[src/rtl/apb_pkg.sv]
// ---------------------------------------------------------------------------
// apb_pkg
// Shared definitions for the APB register slave: FSM state encoding and the
// width of the access-phase wait-state counter.
// ---------------------------------------------------------------------------
package apb_pkg;

    typedef enum logic [1:0] {
        ST_IDLE   = 2'b00,
        ST_SETUP  = 2'b01,
        ST_ACCESS = 2'b10
    } apb_state_e;

    // Wait-state counter width; WAIT_CYC must fit (0..15).
    localparam int WCNT_W = 4;

endpackage

[src/rtl/apb_irq_status.sv]
// ---------------------------------------------------------------------------
// apb_irq_status
// Write-1-to-clear status register with set priority, plus a registered irq.
//
// Ports:
//   clk, rst_n  - clock, asynchronous active-low reset
//   event_in    - one-cycle event pulses; a 1 sets the matching status bit
//   clr_en      - APB write to the status register commits this cycle
//   clr_mask    - write data; a 1 clears the matching status bit
//   status      - current status register value
//   irq         - OR of status bits, registered (one cycle behind status)
// ---------------------------------------------------------------------------
module apb_irq_status #(
    parameter int DATA_BW = 8
) (
    input  logic               clk,
    input  logic               rst_n,
    input  logic [DATA_BW-1:0] event_in,
    input  logic               clr_en,
    input  logic [DATA_BW-1:0] clr_mask,
    output logic [DATA_BW-1:0] status,
    output logic               irq
);

    logic [DATA_BW-1:0] clr_bits;

    assign clr_bits = clr_en ? clr_mask : '0;

    always_ff @(posedge clk or negedge rst_n) begin
        if (!rst_n) begin
            status <= '0;
            irq    <= 1'b0;
        end else begin
            // Clear first, then OR in events: a simultaneous set wins.
            status <= (status & ~clr_bits) | event_in;
            irq    <= |status;
        end
    end

endmodule

[src/rtl/apb_slv_regs.sv]
// ---------------------------------------------------------------------------
// apb_slv_regs
// APB slave with NUM_REGS-1 plain R/W registers and one W1C status register
// at the top index. Configurable access-phase wait states.
//
// Ports:
//   clk, rst_n              - clock, asynchronous active-low reset
//   psel, penable, pwrite   - APB controls
//   paddr, pwdata           - APB address / write data
//   prdata, pready, pslverr - APB response (prdata is 0 outside read pready)
//   ctrl_regs               - flat image of R/W regs, reg i at [i*DATA_BW +: DATA_BW]
//   event_in                - event pulses setting status bits
//   irq                     - registered OR of status bits
// ---------------------------------------------------------------------------
module apb_slv_regs
    import apb_pkg::*;
#(
    parameter int DATA_BW  = 8,
    parameter int ADDR_BW  = 8,
    parameter int NUM_REGS = 8,
    parameter int WAIT_CYC = 2
) (
    input  logic                            clk,
    input  logic                            rst_n,
    input  logic                            psel,
    input  logic                            penable,
    input  logic                            pwrite,
    input  logic [ADDR_BW-1:0]              paddr,
    input  logic [DATA_BW-1:0]              pwdata,
    output logic [DATA_BW-1:0]              prdata,
    output logic                            pready,
    output logic                            pslverr,
    output logic [(NUM_REGS-1)*DATA_BW-1:0] ctrl_regs,
    input  logic [DATA_BW-1:0]              event_in,
    output logic                            irq
);

    localparam int NRW = NUM_REGS - 1;

    apb_state_e         state, state_nxt;
    logic [ADDR_BW-1:0] addr_q;
    logic               write_q;
    logic [WCNT_W-1:0]  wait_cnt;
    logic [DATA_BW-1:0] regs [NRW];
    logic [DATA_BW-1:0] status;
    logic [DATA_BW-1:0] rd_sel;
    logic               addr_ok, is_status, done, wr_commit, setup_hit;

    // Widened compare so NUM_REGS == 2**ADDR_BW does not wrap to zero.
    assign addr_ok   = {1'b0, addr_q} < (ADDR_BW+1)'(NUM_REGS);
    assign is_status = addr_q == ADDR_BW'(NRW);
    assign setup_hit = (state == ST_IDLE) && psel && !penable;

    // ---------------- FSM: state register ----------------
    always_ff @(posedge clk or negedge rst_n) begin
        if (!rst_n) state <= ST_IDLE;
        else        state <= state_nxt;
    end

    // ---------------- FSM: next state ----------------
    always_comb begin
        state_nxt = state;
        case (state)
            ST_IDLE:   if (psel && !penable) state_nxt = ST_SETUP;
            ST_SETUP:  state_nxt = psel ? ST_ACCESS : ST_IDLE;
            // Master dropping psel/penable aborts; otherwise leave once done.
            ST_ACCESS: if (!psel || !penable || wait_cnt == '0) state_nxt = ST_IDLE;
            default:   state_nxt = ST_IDLE;
        endcase
    end

    // ---------------- FSM: outputs ----------------
    always_comb begin
        done      = (state == ST_ACCESS) && psel && penable && (wait_cnt == '0);
        pready    = done;
        pslverr   = done && !addr_ok;
        wr_commit = done && write_q && addr_ok;
        prdata    = (done && !write_q && addr_ok) ? rd_sel : '0;
    end

    // Transfer context latched at the setup edge; counter runs only in a
    // live access phase.
    always_ff @(posedge clk or negedge rst_n) begin
        if (!rst_n) begin
            addr_q   <= '0;
            write_q  <= 1'b0;
            wait_cnt <= '0;
        end else if (setup_hit) begin
            addr_q   <= paddr;
            write_q  <= pwrite;
            wait_cnt <= WCNT_W'(WAIT_CYC);
        end else if (state == ST_ACCESS && psel && penable && wait_cnt != '0) begin
            wait_cnt <= wait_cnt - WCNT_W'(1);
        end
    end

    // Read mux: status by default, overridden by a matching R/W register.
    always_comb begin
        rd_sel = status;
        for (int i = 0; i < NRW; i++)
            if (addr_q == ADDR_BW'(i)) rd_sel = regs[i];
    end

    always_ff @(posedge clk or negedge rst_n) begin
        if (!rst_n) begin
            for (int i = 0; i < NRW; i++) regs[i] <= '0;
        end else if (wr_commit) begin
            for (int i = 0; i < NRW; i++)
                if (addr_q == ADDR_BW'(i)) regs[i] <= pwdata;
        end
    end

    for (genvar g = 0; g < NRW; g++) begin : g_flat
        assign ctrl_regs[g*DATA_BW +: DATA_BW] = regs[g];
    end

    apb_irq_status #(.DATA_BW(DATA_BW)) u_status (
        .clk      (clk),
        .rst_n    (rst_n),
        .event_in (event_in),
        .clr_en   (wr_commit && is_status),
        .clr_mask (pwdata),
        .status   (status),
        .irq      (irq)
    );

endmodule

[config.mk]
export PLATFORM = asap7
export DESIGN_NAME = apb_slv_regs
export DESIGN_NICKNAME = d
export VERILOG_FILES = /design/src/rtl/apb_pkg.sv /design/src/rtl/apb_irq_status.sv /design/src/rtl/apb_slv_regs.sv
export SDC_FILE = /design/constraint.sdc
export NUM_CORES = 1
export LEC_CHECK = 0
export ABC_AREA = 1
export BUFFER_PORTS_ARGS = -buffer_cell BUFx2_ASAP7_75t_R
export CAP_MARGIN = 20
export CORE_MARGIN = 3
export CORE_UTILIZATION = 40
export CORNER = TC
export DETAILED_ROUTE_END_ITERATION = 10
export PLACE_DENSITY = 0.62
export SLEW_MARGIN = 40
export SYNTH_ARGS = -nofsm -noshare
export SYNTH_HDL_FRONTEND = slang
export SYNTH_HIERARCHICAL = 1
export SYNTH_MINIMUM_KEEP_SIZE = 0
export SYNTH_SLANG_ARGS = --single-unit
[constraint.sdc]
# times in ps, capacitances in fF
create_clock -name clk -period 415 [get_ports clk]
set_input_delay 41.5 -clock clk [delete_from_list [all_inputs] [get_ports clk]]
set_output_delay 41.5 -clock clk [all_outputs]
set_load 2 [all_outputs]
### Yosys cells after proc, flatten, opt, wreduce, memory -nomap -nowiden

Index checks and enable logic that the tools add are counted.

| storage, ports and cells | value |
|---|---|
| output and inout bits | 67 |
| register bits | 80 |
| logic and storage cells | 77 |
| input port bits | 29 |

| cells by class | value |
|---|---|
| order comparisons | 1 |
| reductions and logical operators | 33 |
| equality and inequality tests | 11 |
| muxes and demuxes | 15 |
| add/sub/neg operators | 1 |
| bitwise operators | 3 |

Operators with widths:

| kind | number |
|---|---|
| 8-bit 2-to-1 mux | 9 |
| 8-bit by 3-bit == test with 1-bit output, second input constant | 4 |
| 8-bit by 2-bit == test with 1-bit output, second input constant | 2 |
| 2-bit AND reduction | 8 |
| 1-bit logical AND | 13 |
| 8-bit bitwise AND | 1 |
| 8-bit by 1-bit == test with 1-bit output, second input constant | 1 |
| 8-bit zero test | 1 |
| 8-bit by 4-bit less-than comparator with 1-bit output, second input constant | 1 |
| 4-bit 2-to-1 mux | 2 |
| 8-bit NOT | 1 |
| 8-bit bitwise OR | 1 |
| 8-bit OR reduction | 1 |
| 2-bit 2-to-1 mux | 3 |
| 2-bit case mux with 3 select lines | 1 |
| 1-bit zero test | 4 |
| 4-bit zero test | 1 |
| 4-bit nonzero test | 1 |
| 4-bit by 1-bit subtractor with 4-bit output, second input constant | 1 |
| 2-bit by 1-bit == test with 1-bit output, second input constant | 1 |
| 2-bit == test, second input constant | 1 |
| 2-bit zero test | 1 |
| 1-bit logical OR | 2 |
| 2-bit by 1-bit inequality test with 1-bit output, second input constant | 1 |
| other kinds (2) | 2 |

### Logic depth before layout (Yosys ltp)

Gate-level depths: netlist (run 1).

| depth | value |
|---|---|
| word-level depth | 11 |
| gate-level depth with buffers | 10 |
| depth with buffers taken out | 9 |

### By module

The synthesis (run 1) kept the hierarchy.

By module, submodules not included:

| module | cells each | times used | area each (um^2) | sequential area each (um^2) |
|---|---|---|---|---|
| apb_slv_regs | 452 | 1 | 62.169 | 26.915 |
| apb_irq_status | 43 | 1 | 6.124 | 3.412 |

### Least setup slack after synthesis (run 1)

No wires, ideal clock.

| timing path | value |
|---|---|
| path kind | reg-to-output |
| start | reg addr_q[2] |
| end | out prdata[5] |
| path buffers | 1 |
| arrival time | 285.6 ps |
| required time | 373.5 ps |
| setup slack | 87.9 ps |
| stages on the path, launching flop included | 10 |
| cell sequence | DFFASRHQNx1 > NAND2x1 > INVx1 > NAND3x2 > BUFx6f > NOR2x1 > AOI21x1 > AOI21x1 > OAI21x1 > AOI21x1 |

| between the ends | value |
|---|---|
| word-level cells in the longest chain between the ends | 9 |
| elaborated cells on any way between the ends | 17 |
| those cells by class | 1 x order compare; 6 x eq/ne; 8 x mux; 2 x reduce/logical |

Ends and longest elaborated chain:

| item | RTL line | RTL |
|---|---|---|
| from (decl) | apb_slv_regs.sv:41 | `logic [ADDR_BW-1:0] addr_q;` |
| from (signal assigned) | apb_slv_regs.sv:89 | `addr_q <= paddr;` |
| 8-bit zero test | apb_slv_regs.sv:101 | `if (addr_q == ADDR_BW'(i)) rd_sel = regs[i];` |
| 8-bit 2-to-1 mux (7 in a row) | apb_slv_regs.sv:101 |  |
| 8-bit 2-to-1 mux * | apb_slv_regs.sv:78 | `prdata = (done && !write_q && addr_ok) ? rd_sel : '0;` |
| to (decl) | apb_slv_regs.sv:30 | `output logic [DATA_BW-1:0] prdata,` |

Mark *: on every way between the ends. The rest lies on a longest branch, timed or not.

### Worst setup path in the final report (run 1)

| timing path | value |
|---|---|
| start | reg addr_q[5] |
| end | out prdata[2] |

Same word-level chain as after synthesis.

==> results of run 1 <==
## what timing repair did
| item | in CTS | in global routing |
|---|---|---|
| hold endpoints to repair | 17 | 2 |
| setup endpoints to repair | 8 | 8 |
| resized for setup | 4 | 2 |
| hold buffers | 17 | 2 |
| pin swaps | 8 | 5 |
| gates cloned | 1 | 1 |
| setup buffers | 20 | 12 |
## worst register-to-register path, stage delays in order, from the launching register on
cell and delay (ps):
DFFASRHQNx1_ASAP7_75t_R 72, NAND2x1_ASAP7_75t_R 27, NOR2x2_ASAP7_75t_R 24, NAND2x2_ASAP7_75t_R 23, BUFx3_ASAP7_75t_R 24, OR3x1_ASAP7_75t_R 41, BUFx3_ASAP7_75t_R 44, NOR2x2_ASAP7_75t_R 40
NAND2x1_ASAP7_75t_R 25, OA21x2_ASAP7_75t_R 26
## through the flow
stage,setup TNS [ps],hold slack (ps)
2_1_floorplan,0,20.3
3_5_place_dp,0,58.3
3_3_place_gp,0,58.0
6_report,0,5.43
5_1_grt,-0.212,0.903
4_1_cts,0,0.0894
## registers in the layout (all words and copies together), names as in the netlist
signal,count
addr_q,8
ctrl_regs,56
state,2
u_status/irq,1
u_status/status,8
wait_cnt,4
write_q,1
## metal layers
layer	GRT usage	vias up
M7	0	-
M6	0	0
M5	0.0252	0
M4	0.0281	87
M3	0.124	271
M2	0.117	2730
M1	-	1929
## cells in the mapped netlist, types with 4 or more instances
master / instances
NOR2x2_ASAP7_75t_R: 10
NAND2x2_ASAP7_75t_R: 7
AO21x1_ASAP7_75t_R: 17
BUFx4f_ASAP7_75t_R: 5
BUFx6f_ASAP7_75t_R: 6
NAND3x1_ASAP7_75t_R: 8
AND2x2_ASAP7_75t_R: 4
AO21x2_ASAP7_75t_R: 8
OA21x2_ASAP7_75t_R: 74
NOR2x1_ASAP7_75t_R: 24
INVx1_ASAP7_75t_R: 86
AOI21x1_ASAP7_75t_R: 24
NAND2x1_ASAP7_75t_R: 86
DFFASRHQNx1_ASAP7_75t_R: 80
OAI21x1_ASAP7_75t_R: 32
## power groups by stage
| stage | sequential (W) | combinational, W | clock (W) |
|---|---|---|---|
| finish | 0.000154 | 0.000106 | 0.000160 |
| global route | 0.000154 | 0.000112 | 0.000169 |
| CTS | 0.000155 | 0.0000956 | 0.000162 |
| detailed placement | 0.000160 | 0.0000833 | 0 |
| global placement | 0.000159 | 0.0000824 | 0 |
| floorplan | 0.000159 | 0.0000678 | 0 |
## how the worst max path moves through the flow
stage / start / to / slack (ps) / depth (start not counted)
after floorplan: addr_q[2]$_DFFE_PN0P_ / prdata[5] / 88 / 9
after global placement: addr_q[4]$_DFFE_PN0P_ / prdata[4] / 46 / 9
after detailed placement: addr_q[4]$_DFFE_PN0P_ / prdata[1] / 43 / 9
after CTS: addr_q[7]$_DFFE_PN0P_ / prdata[4] / 0.2 / 9
after global routing: addr_q[5]$_DFFE_PN0P_ / prdata[4] / -0.2 / 10
final: addr_q[5]$_DFFE_PN0P_ / prdata[2] / 14 / 9
## final cells by class
cell class	instances	area (um2)	share of cell area
multi-input cells	310	32.3	0.372
flip-flops and latches	80	30.3	0.349
repair buffers	150	12.1	0.139
inverters	88	3.91	0.0450
tie cells	80	3.50	0.0403
well taps	94	2.74	0.0316
clock buffers	15	1.90	0.0218
clock inverters	1	0.0729	0.000839
## cells by family after synthesis
logic type      after synthesis  share of synthesized area
buf+inv                     105                     0.0877
simple gates                150                      0.220
xor+xnor                      1                    0.00235
compound gates              157                      0.244
other cells                   2                    0.00128
flops                        80                      0.444
## placed cells by master (no fill, tap or decap), types with 8 or more instances in the layout
master | Yosys | routed
AO21x2_ASAP7_75t_R | 8 | 8
OAI21x1_ASAP7_75t_R | 32 | 32
NOR2x2_ASAP7_75t_R | 10 | 11
BUFx2_ASAP7_75t_R | 3 | 115
NAND2x2_ASAP7_75t_R | 7 | 10
NOR2x1_ASAP7_75t_R | 24 | 23
AOI21x1_ASAP7_75t_R | 24 | 24
NAND2x1_ASAP7_75t_R | 86 | 85
NAND3x1_ASAP7_75t_R | 8 | 8
AO21x1_ASAP7_75t_R | 17 | 17
BUFx3_ASAP7_75t_R | 2 | 25
BUFx6f_ASAP7_75t_R | 6 | 11
DFFASRHQNx1_ASAP7_75t_R | 80 | 80
BUFx4_ASAP7_75t_R | 0 | 9
INVx1_ASAP7_75t_R | 86 | 84
OA21x2_ASAP7_75t_R | 74 | 74
TIEHIx1_ASAP7_75t_R | 2 | 80
==> impl_metrics.yaml, run 1 <==
run_status:
  status: "finished clean"
drt:
  initial_drt_markers: 79
  route.detailed.vias_per_inst: 6.13
  drt-pass1-iter-count: 4
  top_layer_used: "M5"
  detailroute.wirelength.m4_um: 179
  totalWireLength_mm: 1.83
  dr_wl_m3_um: 918
  wl_m2_um: 625
  routed-via-count: 5017
  post_drt_wl_per_cell_um: 2.24
  remaining_drc_errors: 0
  route.antenna.remaining_nets: 0
cells_and_area:
  filler_cell_count: 934
  proportion_of_layout_cells_with_a_drive_suffix_above_1: 0.388
  areaGrowthSynthToFinish_pct: 27.2
  n_antenna_cell: 0
  stdcell_count: 818
  final_core_utilization: 0.526
  nets: 748
  finalInstanceArea_um2: 86.8
logic_synthesis:
  synthFlopType: "DFFASRHQNx1_ASAP7_75t_R"
  synth-seq-cells: 80
  synth.yosys.warnings: 33
  syn_area_cell_um2: 0.138
  synth_largest_area_cell: "DFFASRHQNx1_ASAP7_75t_R"
  synth_async_sr_flop_share: 1.00
  syn_area_um2: 68.3
  synthesis.instances: 495
  synth.yosys.seq_area_share: 0.444
  synth_cell_type_count: 28
  synth_largest_type_area_fraction: 0.444
  synth_area_leaders: "DFFASRHQNx1_ASAP7_75t_R 44%, OA21x2_ASAP7_75t_R 11%, NAND2x1_ASAP7_75t_R 11%, INVx1_ASAP7_75t_R 5.5%, OAI21x1_ASAP7_75t_R 5.5%"
critical_path:
  worst_path_largest_cell_delay_ps: 72
  reg2reg_from: "addr_q[5]$_DFFE_PN0P_"
  cp.buffers_inverters: 2
  timing.critical_path.required_ps: 374
  r2r_slack_ps: 51
  timing.rr.end: "ctrl_regs[48]$_DFFE_PN0P_"
  critPathSlowestCell: "DFFASRHQNx1_ASAP7_75t_R"
  cp_top_family: "simple AND/OR/NAND/NOR gates"
  worstSetupPathType: "flop to output pin"
  crit_path_max_fanout: 8
  critical_path_at_ps: 359
  rr_worst_depth: 9
  crit_chain: "NAND2x1, NOR2x2, NAND2x2, NOR2x2, BUFx6f, NAND2x1, OA21x2, AOI21x1, BUFx2"
  kind_of_start_point_of_the_critical_path: "flop"
  cp-end-kind: "output pin"
placement:
  number_of_port_buffers: 95
  gp_congestion: 0.577
  dpl.cell_count: 749
  detailed_place.area_um2: 79.7
  place.detailed.hpwl_mm: 1.43
  preCtsSetupSlack_ps: 42.7
timing:
  setup_viols_final: 0
  max_clock_freq_ghz: 2.49
  smallest_setup_slack_after_layout_ps: 14.1
  worst_slew_pin_slew_ps: 167
  slew-limit-headroom: 0.478
  final_max_slew_viol_count: 0
  fin_crit_share: 0.966
  final_hold_viol_count: 0
  worst_case_clock_skew_ps: 4.35
  final_period_minus_worst_setup_slack_ps: 401
cts:
  cts_tree: "done"
  clkTransAtPathRegs_ps: 23
  cts.path.max_buffers: 2
  number_of_buffers_inserted_during_clock_tree_synthesis: 9
  h_tree_level_count: 3
  tritoncts_num_sinks: 80
  worst_skew_pair_later_pin_latency_ps: 65
  ctsRootBufferMaster: "BUFx4_ASAP7_75t_R"
worst_hold_path:
  holdCritPathClass: "input port to flop"
  hp-start: "pwdata[2]"
  worst_hold_path.endpoint: "u_status/status[2]$_DFF_PN0_"
  worstHoldPathCells: 3
die:
  num_rows: 47
  floorplan.die.height_um: 19.1
  core_area_um2: 165
  initial_utilization: 0.414
  fp.dieW_um: 19.1
  floorplan.io_pins: 96
  die_area_um2: 364
power:
  share_seq_of_total_power: 0.366
  comb_power_share: 0.253
  internal-power_w: 0.000273
  power_density_nw_per_um2: 4840
  swShare: 0.350
  power.switching_w: 0.000147
  static_leakage_nw: 77.4
  finalPower_w: 0.000421
  power.ir.vdd_worst_v: 0.00149
  p_clk_frac: 0.381
grt:
  track_usage: 0.0605
  grt_pass1_vias: 4530
  grt_overflow: 0
  grt_start_max_net_pins: 48
  grt_pass1_wl_mm: 2.69
flow_run:
  maxCapViolCount: 0
(Power assumes the default switching activity.)
==> run 2: changes to the inputs <==
--- a/config.mk
+++ b/config.mk
@@ -13,6 +13,7 @@
 export CORNER = TC
 export DETAILED_ROUTE_END_ITERATION = 10
 export PLACE_DENSITY = 0.62
+export SETUP_SLACK_MARGIN = 50.0
 export SLEW_MARGIN = 40
 export SYNTH_ARGS = -nofsm -noshare
 export SYNTH_HDL_FRONTEND = slang
==> impl_metrics.yaml, run 2 (same netlist as run 1, synthesis figures left out) <==
timing:
  final_max_slew_viol_count: 0
  smallest_setup_slack_after_layout_ps: 32.5
  max_clock_freq_ghz: 2.61
  setup_viols_final: 0
  final_hold_viol_count: 0
  worst_slew_pin_slew_ps: 165
  fin_crit_share: 0.922
  worst_case_clock_skew_ps: 4.37
  slew-limit-headroom: 0.484
  final_period_minus_worst_setup_slack_ps: 382
  grt_setup_unrepaired: "true"
  totalNegativeSetupSlack_ps: 0
  finalHoldWorstSlack_ps: 5.34
cells_and_area:
  proportion_of_layout_cells_with_a_drive_suffix_above_1: 0.393
  nets: 754
  areaGrowthSynthToFinish_pct: 28.2
  n_antenna_cell: 0
  filler_cell_count: 945
  multiInputGateArea_um2: 32.4
  largest_register_ff_count: 56
  layout.cells.most_common: "BUFx2_ASAP7_75t_R"
  layout_common_cells: "107 x BUFx2_ASAP7_75t_R, 85 x NAND2x1_ASAP7_75t_R, 84 x INVx1_ASAP7_75t_R"
  sequential_cell_area_um2: 30.3
cts:
  clkTransAtPathRegs_ps: 23
  tritoncts_num_sinks: 80
  h_tree_level_count: 3
  worst_skew_pair_later_pin_latency_ps: 65
  ctsRootBufferMaster: "BUFx4_ASAP7_75t_R"
  number_of_buffers_inserted_during_clock_tree_synthesis: 9
  cts_tree: "done"
  cts.path.max_buffers: 2
run_status:
  status: "finished clean"
power:
  static_leakage_nw: 78.8
  power.ir.vdd_worst_v: 0.00151
  power_density_nw_per_um2: 4870
  finalPower_w: 0.000426
drt:
  post_drt_wl_per_cell_um: 2.24
  wl_m2_um: 620
  remaining_drc_errors: 0
  drt-pass1-iter-count: 4
  route.detailed.vias_per_inst: 6.16
  routed-via-count: 5073
  detailroute.wirelength.m4_um: 186
  dr_wl_m3_um: 932
  initial_drt_markers: 102
  totalWireLength_mm: 1.85
  route.antenna.remaining_nets: 0
grt:
  grt_overflow: 0
  track_usage: 0.0616
  grt_pass1_vias: 4646
  grt_start_max_net_pins: 48
  grt_pass1_wl_mm: 2.75
critical_path:
  timing.critical_path.mode_cell: "BUFx3_ASAP7_75t_R"
  crit_path_max_fanout: 6
  cp-end-kind: "output pin"
  critPathSlowestCell: "DFFASRHQNx1_ASAP7_75t_R"
  rr_worst_depth: 9
  r2r_slack_ps: 69
  timing.rr.end: "ctrl_regs[39]$_DFFE_PN0P_"
  kind_of_start_point_of_the_critical_path: "flop"
  crit_chain: "BUFx3, AND2x4, NAND2x2, NOR2x2, NAND2x2, BUFx3, OAI21x1, OAI21x1, AOI21x1, BUFx3"
  reg2reg_from: "addr_q[6]$_DFFE_PN0P_"
  timing.critical_path.required_ps: 374
  critical_path_at_ps: 341
  setup.worst_path.start: "addr_q[6]$_DFFE_PN0P_"
  crit_end: "prdata[1]"
  worst_path_largest_cell_delay_ps: 67
  worstSetupPathType: "flop to output pin"
worst_hold_path:
  holdCritPathClass: "input port to flop"
flow_run:
  maxCapViolCount: 0
die:
  die_area_um2: 364
  num_rows: 47
  floorplan.die.height_um: 19.1
  core_area_um2: 165
  initial_utilization: 0.414
  fp.dieW_um: 19.1
  floorplan.io_pins: 96
placement:
  gp_congestion: 0.577
  place.detailed.hpwl_mm: 1.43
  number_of_port_buffers: 95
  preCtsSetupSlack_ps: 42.7
==> run 2: cell types whose count changed in the layout (fill, tap and decap cells not counted), sizes merged <==
cell / delta
BUF: +6
==> run 2: worst min-delay path by stage <==
stage | startpoint | end | slack (ps) | cells after the start
5_1_grt | pwdata[4] | u_status/status[4]$_DFF_PN0_ | 0.9 | 3
6_report | pwdata[2] | u_status/status[2]$_DFF_PN0_ | 5 | 3
3_3_place_gp | wait_cnt[3]$_DFFE_PN0P_ | wait_cnt[3]$_DFFE_PN0P_ | 58 | 1
2_1_floorplan | rst_n | addr_q[0]$_DFFE_PN0P_ | 20 | 0
4_1_cts | rst_n | u_status/irq$_DFF_PN0_ | 0.09 | 1
3_5_place_dp | wait_cnt[3]$_DFFE_PN0P_ | wait_cnt[3]$_DFFE_PN0P_ | 58 | 1
==> run 2: layout make-up <==
type                            instances  share of cell area
Multi-Input combinational cell        310               0.370
Sequential cell                        80               0.346
Inverter                               88              0.0446
Tie cell                               80              0.0400
Tap cell                               94              0.0313
Clock inverter                          1            0.000833
Timing Repair Buffer                  156               0.146
Clock buffer                           15              0.0217
==> run 2: what timing repair did <==
item | CTS | global route
pin swaps | 16 | 5
cloned | 3 | 0
gates resized for setup | 16 | 0
hold endpoints to repair | 17 | 2
setup buffers | 37 | 0
endpoints found under the setup margin | 16 | 8
hold buffers | 17 | 2
==> run 2: metal layers <==
layer,global-route usage,up-vias,share of wire
M7,0,-,0
M6,0,0,0
M5,0.0251,0,0.058
M4,0.0282,85,0.10
M3,0.127,288,0.50
M2,0.120,2759,0.34
M1,-,1941,-
==> run 2: critical path: cells and delay by family, from the launching register on <==
kind,cells,cell delay [ps]
buffers and inverters,3,75
flip-flops,1,67
AO/OA/AOI/OAI,3,42
AND/OR/NAND/NOR,4,89
==> run 2: through the flow <==
step                      area (um2)  std cells   util
after global routing            87.5        824  0.530
after CTS                       87.4        822  0.529
after global placement          79.7        749  0.482
after detailed placement        79.7        749  0.482
final                           87.5        824  0.530
after floorplan                 71.7        573      -
==> run 2: power by group <==
| group | total (W) | internal, W | switching [W] |
|---|---|---|---|
| registers | 0.000152 | 0.000147 | 0.00000524 |
| logic | 0.000114 | 0.0000462 | 0.0000678 |
| clock network | 0.000160 | 0.0000843 | 0.0000759 |
